[src/rtl/keypad_cursor_ctrl_if.sv]
// keypad_cursor_ctrl_if: key handshake between the keypad controller and the calculator logic.
interface keypad_cursor_ctrl_if;
    logic       key_valid;
    logic       key_ready;
    logic       key_drop;
    logic [7:0] key_code;
    modport master (output key_valid, key_code, key_drop, input key_ready);
    modport slave  (input key_valid, key_code, key_drop, output key_ready);
endinterface

[src/rtl/keypad_cursor_ctrl.sv]
// keypad_cursor_ctrl: debounced five-button cursor control with wrap, auto-repeat and key emission.
module keypad_cursor_ctrl #(
    parameter int GRID_COLS    = 3,
    parameter int GRID_ROWS    = 4,
    parameter int DEBOUNCE_CYC = 500000,
    parameter int REPEAT_DLY   = 25000000,
    parameter int REPEAT_RATE  = 5000000
) (
    input  logic                        clk_in,
    input  logic                        sys_rst_n,
    input  logic                        btn_up,
    input  logic                        btn_down,
    input  logic                        btn_left,
    input  logic                        btn_right,
    input  logic                        btn_sel,
    output logic [3:0]                  cursor_x,
    output logic [3:0]                  cursor_y,
    keypad_cursor_ctrl_if.master        key_if
);
    localparam int DW   = $clog2(DEBOUNCE_CYC + 1);
    localparam int RMAX = REPEAT_DLY > REPEAT_RATE ? REPEAT_DLY : REPEAT_RATE;
    localparam int RW   = $clog2(RMAX + 1);
    localparam logic [7:0] KEY_LUT [16] = '{"1", "2", "3", "4", "5", "6", "7", "8", "9", "+", "0", "=",
                                            8'h00, 8'h00, 8'h00, 8'h00};

    typedef enum logic [1:0] {R_IDLE, R_DELAY, R_REPEAT} rstate_e;

    logic [1:0]    rst_sync_q;
    logic          rst_n;
    logic [4:0]    btn_raw, sync1_q, sync2_q, stable_q, stable_d, stable_prev_q, press;
    logic [DW-1:0] db_cnt_q [5];
    logic [DW-1:0] db_cnt_d [5];
    rstate_e       state_q, state_d;
    logic [RW-1:0] rcnt_q, rcnt_d;
    logic [1:0]    dir_q, dir_d, win_idx;
    logic [3:0]    dir_ev, win;
    logic          rep_ev, win_press, sel_ev, accept, in_range;
    logic [3:0]    cursor_x_q, cursor_x_d, cursor_y_q, cursor_y_d, idx;
    logic          key_valid_q, key_valid_d, key_drop_q, key_drop_d;
    logic [7:0]    key_code_q, key_code_d, key_map;

    // Reset asserts asynchronously but releases only on a clock edge.
    always_ff @(posedge clk_in or negedge sys_rst_n)
        if (!sys_rst_n) rst_sync_q <= '0;
        else            rst_sync_q <= {rst_sync_q[0], 1'b1};
    assign rst_n = rst_sync_q[1];

    assign btn_raw = {btn_sel, btn_right, btn_left, btn_down, btn_up};

    always_comb begin
        stable_d = stable_q;
        for (int i = 0; i < 5; i++) begin
            db_cnt_d[i] = (sync2_q[i] == stable_q[i] || db_cnt_q[i] == DW'(DEBOUNCE_CYC - 1)) ? '0 : db_cnt_q[i] + 1'b1;
            stable_d[i] = (sync2_q[i] != stable_q[i] && db_cnt_q[i] == DW'(DEBOUNCE_CYC - 1)) ? sync2_q[i] : stable_q[i];
        end
    end

    always_ff @(posedge clk_in or negedge rst_n)
        if (!rst_n) begin
            sync1_q       <= '0;
            sync2_q       <= '0;
            stable_q      <= '0;
            stable_prev_q <= '0;
            db_cnt_q      <= '{default: '0};
        end else begin
            sync1_q       <= btn_raw;
            sync2_q       <= sync1_q;
            stable_q      <= stable_d;
            stable_prev_q <= stable_q;
            db_cnt_q      <= db_cnt_d;
        end

    assign press = stable_q & ~stable_prev_q;

    // Bit 0 is up, so the lowest set bit is the highest-priority direction.
    assign dir_ev    = press[3:0] | (rep_ev ? 4'b0001 << dir_q : 4'b0000);
    assign win       = dir_ev & (~dir_ev + 4'd1);
    assign win_press = |(win & press[3:0]);
    assign win_idx   = win[1] ? 2'd1 : win[2] ? 2'd2 : win[3] ? 2'd3 : 2'd0;

    always_ff @(posedge clk_in or negedge rst_n)
        if (!rst_n) begin
            state_q <= R_IDLE;
            rcnt_q  <= '0;
            dir_q   <= '0;
        end else begin
            state_q <= state_d;
            rcnt_q  <= rcnt_d;
            dir_q   <= dir_d;
        end

    always_comb begin
        state_d = state_q;
        rcnt_d  = rcnt_q;
        dir_d   = dir_q;
        if (win_press) begin
            state_d = R_DELAY;
            rcnt_d  = RW'(REPEAT_DLY - 1);
            dir_d   = win_idx;
        end else if (state_q != R_IDLE && !stable_q[dir_q]) begin
            state_d = R_IDLE;
        end else if (state_q != R_IDLE) begin
            state_d = rcnt_q == '0 ? R_REPEAT : state_q;
            rcnt_d  = rcnt_q == '0 ? RW'(REPEAT_RATE - 1) : rcnt_q - 1'b1;
        end
    end

    assign rep_ev = state_q != R_IDLE && rcnt_q == '0 && stable_q[dir_q];

    always_comb begin
        cursor_y_d = win[0] ? (cursor_y_q == '0 ? 4'(GRID_ROWS - 1) : cursor_y_q - 4'd1)
                   : win[1] ? (cursor_y_q == 4'(GRID_ROWS - 1) ? '0 : cursor_y_q + 4'd1)
                   : cursor_y_q;
        cursor_x_d = win[2] ? (cursor_x_q == '0 ? 4'(GRID_COLS - 1) : cursor_x_q - 4'd1)
                   : win[3] ? (cursor_x_q == 4'(GRID_COLS - 1) ? '0 : cursor_x_q + 4'd1)
                   : cursor_x_q;
    end

    assign in_range = cursor_x_q < 4'(GRID_COLS) && cursor_y_q < 4'(GRID_ROWS) && cursor_x_q < 4'd3 && cursor_y_q < 4'd4;
    assign idx      = cursor_y_q * 4'd3 + cursor_x_q;
    assign key_map  = in_range ? KEY_LUT[idx] : 8'h00;

    // Select samples the pre-move cursor; a press while the slot is held is dropped.
    assign sel_ev      = press[4];
    assign accept      = !key_valid_q || key_if.key_ready;
    assign key_valid_d = (sel_ev && accept) || (key_valid_q && !key_if.key_ready);
    assign key_code_d  = (sel_ev && accept) ? key_map : key_code_q;
    assign key_drop_d  = sel_ev && !accept;

    always_ff @(posedge clk_in or negedge rst_n)
        if (!rst_n) begin
            cursor_x_q  <= '0;
            cursor_y_q  <= '0;
            key_valid_q <= 1'b0;
            key_code_q  <= 8'h00;
            key_drop_q  <= 1'b0;
        end else begin
            cursor_x_q  <= cursor_x_d;
            cursor_y_q  <= cursor_y_d;
            key_valid_q <= key_valid_d;
            key_code_q  <= key_code_d;
            key_drop_q  <= key_drop_d;
        end

    assign cursor_x         = cursor_x_q;
    assign cursor_y         = cursor_y_q;
    assign key_if.key_valid = key_valid_q;
    assign key_if.key_code  = key_code_q;
    assign key_if.key_drop  = key_drop_q;
endmodule

[src/flat_wrapper.sv]
// flat-port wrapper written by rule: the top's interface ports become plain ports
module keypad_cursor_ctrl_flat 
#(
    parameter int GRID_COLS    = 3,
    parameter int GRID_ROWS    = 4,
    parameter int DEBOUNCE_CYC = 500000,
    parameter int REPEAT_DLY   = 25000000,
    parameter int REPEAT_RATE  = 5000000
)
  (clk_in, sys_rst_n, btn_up, btn_down, btn_left, btn_right, btn_sel, cursor_x, cursor_y, key_if_key_valid, key_if_key_code, key_if_key_drop, key_if_key_ready);
  keypad_cursor_ctrl_if key_if_i ();
  input  logic clk_in;
  input  logic sys_rst_n;
  input  logic btn_up;
  input  logic btn_down;
  input  logic btn_left;
  input  logic btn_right;
  input  logic btn_sel;
  output logic [3:0] cursor_x;
  output logic [3:0] cursor_y;
  output wire logic [$bits(key_if_i.key_valid)-1:0] key_if_key_valid;
  output wire logic [$bits(key_if_i.key_code)-1:0] key_if_key_code;
  output wire logic [$bits(key_if_i.key_drop)-1:0] key_if_key_drop;
  input wire logic [$bits(key_if_i.key_ready)-1:0] key_if_key_ready;
  assign key_if_key_valid = key_if_i.key_valid;
  assign key_if_key_code = key_if_i.key_code;
  assign key_if_key_drop = key_if_i.key_drop;
  assign key_if_i.key_ready = key_if_key_ready;
  keypad_cursor_ctrl #(.GRID_COLS(GRID_COLS), .GRID_ROWS(GRID_ROWS), .DEBOUNCE_CYC(DEBOUNCE_CYC), .REPEAT_DLY(REPEAT_DLY), .REPEAT_RATE(REPEAT_RATE)) u_core (.clk_in(clk_in), .sys_rst_n(sys_rst_n), .btn_up(btn_up), .btn_down(btn_down), .btn_left(btn_left), .btn_right(btn_right), .btn_sel(btn_sel), .cursor_x(cursor_x), .cursor_y(cursor_y), .key_if(key_if_i));
endmodule
[config.mk]
export PLATFORM = asap7
export DESIGN_NAME = keypad_cursor_ctrl_flat
export DESIGN_NICKNAME = d
export VERILOG_FILES = /design/src/rtl/keypad_cursor_ctrl_if.sv /design/src/rtl/keypad_cursor_ctrl.sv /design/src/flat_wrapper.sv
export SDC_FILE = /design/constraint.sdc
export NUM_CORES = 1
export LEC_CHECK = 0
export ABC_AREA = 1
export BUFFER_PORTS_ARGS = -buffer_cell BUFx2_ASAP7_75t_R
export CAP_MARGIN = 20
export CORE_MARGIN = 0.75
export CORE_UTILIZATION = 37
export CORNER = BC
export DETAILED_ROUTE_END_ITERATION = 16
export PLACE_DENSITY_LB_ADDON = 0.2
export SYNTH_ARGS = -nofsm -noshare
export SYNTH_HDL_FRONTEND = slang
export SYNTH_SLANG_ARGS = --single-unit
[constraint.sdc]
# times in ps, capacitances in fF
create_clock -name clk_in -period 380 [get_ports clk_in]
set_input_delay 57 -clock clk_in [delete_from_list [all_inputs] [get_ports clk_in]]
set_output_delay 57 -clock clk_in [all_outputs]
set_load 2 [all_outputs]
---- Word-level counts from Yosys, hierarchy flattened ----
Memories as Yosys holds them, arrays and structs flattened.
Cells that the tools add are included.
storage, ports and cells
  register bits ........................... 164
  ROM bits ................................ 128
  input port bits ......................... 8
  output and inout bits ................... 18
  logic and storage cells ................. 133
  memories ................................ 1
operators by class
  add/subtract/negate cells ............... 12
  $mul .................................... 1
  magnitude comparators ................... 4
  equal/unequal tests ..................... 18
  shift operators ......................... 1
  muxes and demuxes ....................... 30
  bitwise gates (word level) .............. 7
  reductions and logical operators ........ 37
memories
  memory            depth  width  rd ports  clocked after Yosys merged registers in  wr ports  RTL line                   text
  (name not given)  16     8      1         0                                        0         keypad_cursor_ctrl.sv:121  assign key_map = in_range ? KEY_LUT[idx] : 8'h00;
operators by type and width
  kind                                                                   count
  25-bit two-way mux                                                     4
  19-bit by 1-bit adder with 19-bit output, second input constant        5
  19-bit equality test, second input constant                            5
  19-bit two-way mux                                                     5
  4-bit two-way mux                                                      9
  25-bit logical NOT                                                     1
  25-bit by 1-bit subtractor with 25-bit output, second input constant   1
  8-bit two-way mux                                                      3
  1-bit logical AND                                                      14
  2-bit two-way mux                                                      7
  4-bit by 1-bit adder with 4-bit output, second input constant          3
  4-bit AND                                                              2
  4-bit by 2-bit equality test with 1-bit output, second input constant  2
  4-bit logical NOT                                                      2
  2-bit nonzero test                                                     4
  4-bit by 1-bit subtractor with 4-bit output, second input constant     2
  1-bit logical OR                                                       7
  3-bit nonzero test                                                     2
  5-bit AND                                                              1
  1-bit equality test                                                    5
  5-bit greater-or-equal comparator, second input constant               1
  1-bit inequality test                                                  5
  4-bit NOT with 5-bit output                                            1
  5-bit NOT                                                              1
  other kinds (14)                                                       18

---- Logic depth before layout (Yosys ltp) ----
Gate-level depths: netlist (run 1).
  depth in word-level cells ............... 12
  gate-level depth with buffers ........... 14
  mapped depth without buffers ............ 12

---- Worst setup path after synthesis (run 1) ----
No wires, ideal clock.
  path type ............................... reg-to-reg
  start point ............................. register u_core.cursor_y_q[1] (netlist: u_core.cursor_y[1])
  end point ............................... register u_core.key_code_q[0] (netlist: u_core.key_if.key_code[0])
  library setup time ...................... 14.9 ps
  arrival ................................. 276.7 ps
  data required time ...................... 365.1 ps
  slack ................................... 88.4 ps
  cell stages (with the launch flop) ...... 11
  path buffers ............................ 0
  clock period less this slack ............ 291.6 ps
  cell sequence ........................... DFFASRHQNx1 INVx1 FAx1 INVx1 NAND2x1 FAx1 XNOR2x2 XOR2x2 AND3x1 AO21x1 AO22x1
on the way
  cells in the longest elaborated chain, start to end .. 7
  elaborated cells between the ends (all ways) .. 11
  those cells by class .................... add/sub: 1; mul: 1; order compare: 1; mux: 3; bitwise: 1; reduce/logical: 3; memory: 1
RTL lines
  what                                                  RTL line                   text
  start: declaration                                    keypad_cursor_ctrl.sv:38   logic [3:0] cursor_x_q, cursor_x_d, cursor_y_q, cursor_y_d, idx;
  start signal: assignment                              keypad_cursor_ctrl.sv:139  cursor_y_q <= cursor_y_d;
  4-bit by 2-bit multiplier with 4-bit output           keypad_cursor_ctrl.sv:120  assign idx = cursor_y_q * 4'd3 + cursor_x_q;
  4-bit adder                                           keypad_cursor_ctrl.sv:120
  4-bit NOT with 5-bit output (not written as such)     keypad_cursor_ctrl.sv:121
  memory 16 x 8 bit                                     -
  8-bit two-way mux (not written as such) (2 in a row)  keypad_cursor_ctrl.sv:121
  8-bit two-way mux (*)                                 keypad_cursor_ctrl.sv:121
  end signal: assignment                                keypad_cursor_ctrl.sv:141  key_code_q <= key_code_d;
  end: declaration                                      keypad_cursor_ctrl.sv:40   logic [7:0] key_code_q, key_code_d, key_map;
Every way passes the cells marked *; elsewhere a longest branch is shown, timed or not. The select of a mux whose other input is x is not followed.
A chain may end at the register's enable or synchronous reset.

---- Worst setup path in the final report (run 1) ----
  start point ............................. register u_core.dir_q[0]
  end point ............................... register u_core.rcnt_q[21]
on the way
  cells in the longest elaborated chain, start to end .. 12
  elaborated cells between the ends (all ways) .. 17
  those cells by class .................... add/sub: 1; eq/ne: 1; shift: 1; mux: 4; bitwise: 4; reduce/logical: 6
RTL lines
  what                                                                                              RTL line                                              text
  start: declaration                                                                                keypad_cursor_ctrl.sv:35                              logic [1:0] dir_q, dir_d, win_idx;
  start signal: assignment                                                                          keypad_cursor_ctrl.sv:89                              dir_q <= dir_d;
  1-bit binary-select mux with 2-bit select                                                         keypad_cursor_ctrl.sv:100, keypad_cursor_ctrl.sv:108
  1-bit two-way mux (not written as such)                                                           keypad_cursor_ctrl.sv:100, keypad_cursor_ctrl.sv:108
  1-bit logical AND                                                                                 keypad_cursor_ctrl.sv:108                             assign rep_ev = state_q != R_IDLE && rcnt_q == '0 && stable_q[dir_q];
  4-bit two-way mux                                                                                 keypad_cursor_ctrl.sv:76                              assign dir_ev = press[3:0] | (rep_ev ? 4'b0001 << dir_q : 4'b0000);
  4-bit bitwise OR                                                                                  keypad_cursor_ctrl.sv:76
  4-bit NOT                                                                                         keypad_cursor_ctrl.sv:77                              assign win = dir_ev & (~dir_ev + 4'd1);
  4-bit by 1-bit adder with 4-bit output                                                            keypad_cursor_ctrl.sv:77
  4-bit AND                                                                                         keypad_cursor_ctrl.sv:77
  4-bit AND                                                                                         keypad_cursor_ctrl.sv:78                              assign win_press = |(win & press[3:0]);
  4-bit OR reduction                                                                                keypad_cursor_ctrl.sv:78
  2-bit by 1-bit inequality test with 1-bit output (no line) or 2-bit nonzero test (tied branches)  -
  2-bit AND reduction (no line)                                                                     -
  end signal: assignment                                                                            keypad_cursor_ctrl.sv:88                              rcnt_q <= rcnt_d;
  end: declaration                                                                                  keypad_cursor_ctrl.sv:34                              logic [RW-1:0] rcnt_q, rcnt_d;
Several ways; a longest one is shown, not always the timed one. The select of a mux whose other input is x is not followed.

==> results of run 1 <==
[cells by family after synthesis]
group           share of synthesized area (%)
compound gates                           10.7
simple gates                             31.3
flops                                    46.7
xor+xnor                                 3.67
other cells                            0.0666
buf+inv                                  7.11
fa+ha+maj                               0.466
[power groups by stage]
stage	registers, mW	clock network (mW)	logic [mW]
4_1_cts	0.380	0.596	0.0572
5_1_grt	0.380	0.614	0.0622
3_3_place_gp	0.389	0	0.0544
3_5_place_dp	0.389	0	0.0547
6_report	0.380	0.584	0.0572
2_1_floorplan	0.389	0	0.0475
[critical path, stage by stage, from the launching register on]
cell	delay, ps
DFFASRHQNx1	67
INVx5	16
NOR2x2	8
OAI21x1	18
INVx2	7
OAI21x1	29
NOR2x2	24
AOI21x1	27
NAND2x2	30
OAI21x1	20
AOI21x1	11
BUFx6f	26
NAND2x2	18
[registers in the layout, indices dropped and copies added, names as in the netlist, 4 cells and up]
signal / flops
u_core.stable_q: 5
u_core.cursor_y: 4
u_core.stable_prev_q: 5
u_core.cursor_x: 4
u_core.rcnt_q: 25
u_core.sync2_q: 5
u_core.sync1_q: 5
u_core.key_if.key_code: 6
u_core.db_cnt_q: 95
[area by class of cell]
class	count	share of cell area, %
Clock buffer	22	2.82
Clock inverter	10	0.597
Inverter	170	5.06
Multi-Input combinational cell	598	40.7
Sequential cell	162	41.2
Tap cell	138	2.70
Tie cell	165	4.85
Timing Repair Buffer	39	2.07
[synth_stat cells (12+ instances only)]
| library cell | count |
|---|---|
| INVx1 | 168 |
| DFFASRHQNx1 | 162 |
| NAND2x1 | 105 |
| NOR2x1 | 99 |
| AND3x1 | 87 |
| AND2x2 | 53 |
| AO21x1 | 53 |
| AOI21x1 | 27 |
| OAI21x1 | 26 |
| OA21x2 | 20 |
| XOR2x2 | 19 |
| NAND2x2 | 17 |
| AND4x1 | 14 |
| BUFx2 | 12 |
[stage by stage]
step	hold slack [ps]	std cells	cell area (um^2)	total power, mW
CTS	0.320	1303	149	1.03
floorplan	30.8	1112	139	0.436
global placement	31.0	1260	143	0.443
global route	2.25	1304	149	1.06
detailed placement	31.3	1260	143	0.444
finish	6.96	1304	149	1.02
[metal layers]
metal | track usage, % | up-vias | routed length, um
M6 | 0 | 0 | 0
M2 | 15.7 | 4657 | 919
M1 | - | 3235 | -
M5 | 1.81 | 0 | 36
M4 | 1.60 | 27 | 86
M7 | 0 | - | 0
M3 | 12.4 | 206 | 1010
[final timing paths]
path,cells past startpoint,from,endpoint
worst min-delay path,3,sys_rst_n,u_core.rst_sync_q[0]$_DFF_PN0_
max in group asynchronous,2,u_core.rst_sync_q[1]$_DFF_PN0_,u_core.db_cnt_q[83]$_DFF_PN0_
min in group clk_in,3,key_if_key_ready,u_core.key_if.key_drop$_DFF_PN0_
worst max register to register,12,u_core.dir_q[0]$_DFFE_PN0P_,u_core.rcnt_q[21]$_DFFE_PN0P_
worst max-delay path,12,u_core.dir_q[0]$_DFFE_PN0P_,u_core.rcnt_q[21]$_DFFE_PN0P_
worst min register to register,1,u_core.sync1_q[0]$_DFF_PN0_,u_core.sync2_q[0]$_DFF_PN0_
==> impl_metrics.tcl, run 1 <==
set metrics [dict create \
    status "complete, no violations" \
    p_per_area_nw_per_um2 6860 \
    drt-vias-per-instance 6.23 \
    relSlewSlack_pct 48.1 \
    intPower_uw 709 \
    clock.fmax_mhz 2980 \
    fin_util_pct 42.5 \
    die_h_um 20.3 \
    pwr-share-clk_pct 57.2 \
    cts_tree "done" \
    layout_setup_ws_ps 44.1 \
    maxCapViolCount 0 \
    detail_route.first_pass.iterations 3 \
    setup_viol 0 \
    cts_resized 0 \
    grt_pass1_vias 7531 \
    synth_cell_types 36 \
    setup_tns_ps 0 \
    die_w_um 20.3 \
    start_kind "flip-flop" \
    grt_util_all_layers_pct 6.41 \
    pin_count 26 \
    tightest_slew_ps 166 \
    r2r_slack_ps 44 \
    cts_made_buffers 17 \
    synth_largest_area_cell "DFFASRHQNx1" \
    synth_warnings 1 \
    synthesis.area_um2 131 \
    peakVddDrop_uv 2820 \
    synthToLayoutAreaGrowth_pct 13.3 \
    num_vias 8125 \
    nets 1164 \
    cts_root_buf "BUFx4" \
    path_max_fanout 26 \
    num-fill-cells 1835 \
    p_sw_share_pct 30.5 \
    syn_area_per_cell_um2 0.138 \
    final_cell_mix "INVx1 (167), TIEHIx1 (163), DFFASRHQNx1 (162)" \
    async_flop_share_pct 100 \
    antenna_left 0 \
    io_buffers 23 \
    place_ws_ps 52.7 \
    synth-seq-area-share_pct 46.7 \
    yosysTopAreaCellShare_pct 46.7 \
    layout_commonest_cell "INVx1" \
    layout_min_cycle_time_ps 336 \
    fp.dieArea_um2 414 \
    start_util_pct 37.5 \
    p_leak_nw 72.1 \
    slew_violations 0 \
    grt_overflow_total 0 \
    gp_congestion 0.544 \
    antennaDiodeCount 0 \
    path_clk_slew_ps 12 \
    cts.sinks 162 \
    critPathCaptureType "flip-flop" \
    clk_latency_ps 65 \
    finalHoldViolations 0 \
    p_sw_uw 312 \
    postCtsSetupBuffers 0 \
    drtIter0Drc 220 \
    p_seq_share_pct 37.2 \
    multiInputGateArea_um2 60.6 \
    clockBufferDepth 2 \
    drcViolationCount 0 \
    skew_ps 5.23 \
    h-tree-depth 4 \
    combinationalPowerShare_pct 5.6 \
    synth-seq-cells 162 \
    synth_ff_type "DFFASRHQNx1" \
    syn_inst 949 \
    grt_max_degree 58 \
    core-area_um2 350 \
    post_drt_wl_per_cell_um 1.58 \
    hp-class "in2async" \
    regArea_um2 61.4 \
    cp_data_required_time_ps 427 \
    hold_buffers 11 \
    num_rows 69 \
    final_layout_size_suffix_gt1_share_pct 17.8 \
    yosys-top-cells-area "DFFASRHQNx1 (47%), NAND2x1 (7.0%), NOR2x1 (6.6%)" \
    cp_data_arrival_time_ps 383 \
    critPathKind "reg2reg" \
    grt_pass1_wl_um 3480 \
    dpl.hpwl_um 1460 \
    wl_um 2060 \
    fin_crit_sh_pct 88.4 \
    rsz0062_at_grt "false" \
]
No activity file was read; power rests on OpenSTA's default activity.
==> inputs of run 2 (changes only) <==
PLACE_DENSITY = 0.59   (was not set)
PLACE_DENSITY_LB_ADDON = not set   (was 0.2)
SLEW_MARGIN = 20   (was not set)
==> run 2 against run 1 <==
Worst setup slack better by 3.6 ps. Worst hold slack got worse by 2.3 ps. Combinational power grew 2%. Register-to-register slack better by 4 ps. Die area unchanged. Sequential share of layout area fell by 0.17 points. Highest routed layer unchanged.
==> impl_metrics.tcl, run 2 (synthesis gave the netlist of run 1 again) <==
set metrics [dict create \
    status "complete, no violations" \
    die_w_um 20.3 \
    holdWs_ps 4.67 \
    peakVddDrop_uv 3720 \
    cpPeakStageDelay_ps 69 \
    cts_root_buf "BUFx4" \
    p_leak_nw 72.6 \
    num_vias 8061 \
    layout_commonest_cell "INVx1" \
    cts_tree "done" \
    setup_viol 0 \
    largest_register_ffs 95 \
    slew_violations 0 \
    cts_resized 0 \
    gp_congestion 0.529 \
    grt_max_degree 65 \
    path_common_cell "OAI21x1" \
    finalHoldViolations 0 \
    io_buffers 23 \
    fin_crit_sh_pct 87.4 \
    clockBufferDepth 2 \
    p_per_area_nw_per_um2 6990 \
    maxCapViolCount 0 \
    critPathCaptureType "flip-flop" \
    cp_data_required_time_ps 427 \
    pin_count 26 \
    crit_chain "INVx5 > NOR2x2 > OAI21x1 > INVx2 > OAI21x1 > NOR2x2 > AOI21x1 > NAND2x2 > OAI21x1 > AOI21x1 > BUFx6f > NAND2x2" \
    die_h_um 20.3 \
    antennaDiodeCount 0 \
    top_register "u_core.db_cnt_q" \
    antenna_left 0 \
    relSlewSlack_pct 66.6 \
    path_clk_slew_ps 15 \
    h-tree-depth 4 \
    skew_ps 4.88 \
    reg2reg_depth 12 \
    slowest_stage "DFFASRHQNx1" \
    core-area_um2 350 \
    start_kind "flip-flop" \
    tightest_slew_ps 107 \
    layout_min_cycle_time_ps 332 \
    final_cell_mix "INVx1 (167), TIEHIx1 (163), DFFASRHQNx1 (162)" \
    grt_overflow_total 0 \
    clock.fmax_mhz 3010 \
    hold_depth 2 \
    grt_util_all_layers_pct 6.29 \
    num_rows 69 \
    setup_tns_ps 0 \
    grt_pass1_wl_um 3450 \
    cp_data_arrival_time_ps 380 \
    drcViolationCount 0 \
    start_util_pct 37.5 \
    path_max_fanout 26 \
    fp.dieArea_um2 414 \
    grt_pass1_vias 7610 \
    postCtsSetupBuffers 0 \
    cts.sinks 162 \
    wl_um 2010 \
    nets 1164 \
    synthToLayoutAreaGrowth_pct 13.8 \
    num-fill-cells 1770 \
    drt-vias-per-instance 6.19 \
    hp-class "in2reg" \
    rsz0062_at_grt "false" \
    cts_made_buffers 17 \
    drtIter0Drc 116 \
    dpl.hpwl_um 1430 \
    clk_latency_ps 64 \
    final_layout_size_suffix_gt1_share_pct 17.8 \
    post_drt_wl_per_cell_um 1.54 \
    critPathKind "reg2reg" \
    detail_route.first_pass.iterations 3 \
]
-- run 2: changes by cell type in the layout (fill, tap and decap cells not counted), sizes merged --
cell     delta
BUF         +1
INV         -3
CKINVDC     +1
-- run 2: layer usage --
layer,routed length [um],GRT usage [%],up-vias,share of wire [%]
M4,94,1.94,28,4.7
M2,883,14.9,4601,44
M7,0,0,-,0
M1,-,-,3233,-
M3,1000,12.6,199,50
M5,26,1.31,0,1.3
M6,0,0,0,0
-- run 2: what timing repair did --
item	4_1_cts	5_1_grt
hold buffers	7	4
endpoints found under the setup margin	0	0
endpoints found under the hold margin	7	4
-- run 2: worst paths after layout --
path | end | slack (ps) | startpoint
max | u_core.rcnt_q[21]$_DFFE_PN0P_ | 48 | u_core.dir_q[0]$_DFFE_PN0P_
max in group asynchronous | u_core.db_cnt_q[50]$_DFF_PN0_ | 257 | u_core.rst_sync_q[1]$_DFF_PN0_
min reg2reg | u_core.sync2_q[1]$_DFF_PN0_ | 29 | u_core.sync1_q[1]$_DFF_PN0_
min | u_core.sync1_q[1]$_DFF_PN0_ | 5 | btn_down
max reg2reg | u_core.rcnt_q[21]$_DFFE_PN0P_ | 48 | u_core.dir_q[0]$_DFFE_PN0P_
min in group asynchronous | u_core.rst_sync_q[1]$_DFF_PN0_ | 6 | sys_rst_n
-- run 2: cell type report --
cell class	count	area (um^2)	share of cell area, %
Sequential cell	162	61.4	41.1
Inverter	170	7.54	5.04
Multi-Input combinational cell	598	60.6	40.5
Tap cell	138	4.02	2.69
Clock inverter	8	0.991	0.663
Tie cell	165	7.22	4.83
Clock buffer	23	4.53	3.03
Timing Repair Buffer	39	3.27	2.18
-- run 2: where the power goes --
group,internal (mW),switching (mW)
combinational,0.0149,0.0432
clock,0.346,0.262
sequential,0.374,0.00534
-- run 2: worst max-delay path: cells and delay by family (launching register included) --
kind	cells	cell delay, ps
buffers and inverters	3	51
AND/OR/NAND/NOR	4	79
flip-flops	1	69
AO/OA/AOI/OAI	5	102
-- run 2: stage by stage --
| step | area [um^2] | instances | util (%) | setup slack [ps] | total power, mW |
|---|---|---|---|---|---|
| 2_1_floorplan | 139 | 1112 | - | 39.5 | 0.436 |
| 3_3_place_gp | 143 | 1260 | 40.8 | 59.3 | 0.443 |
| 3_5_place_dp | 143 | 1261 | 40.9 | 53.1 | 0.444 |
| 4_1_cts | 149 | 1299 | 42.6 | 50.2 | 1.06 |
| 5_1_grt | 150 | 1303 | 42.7 | 35.6 | 1.08 |
| 6_report | 150 | 1303 | 42.7 | 47.7 | 1.05 |
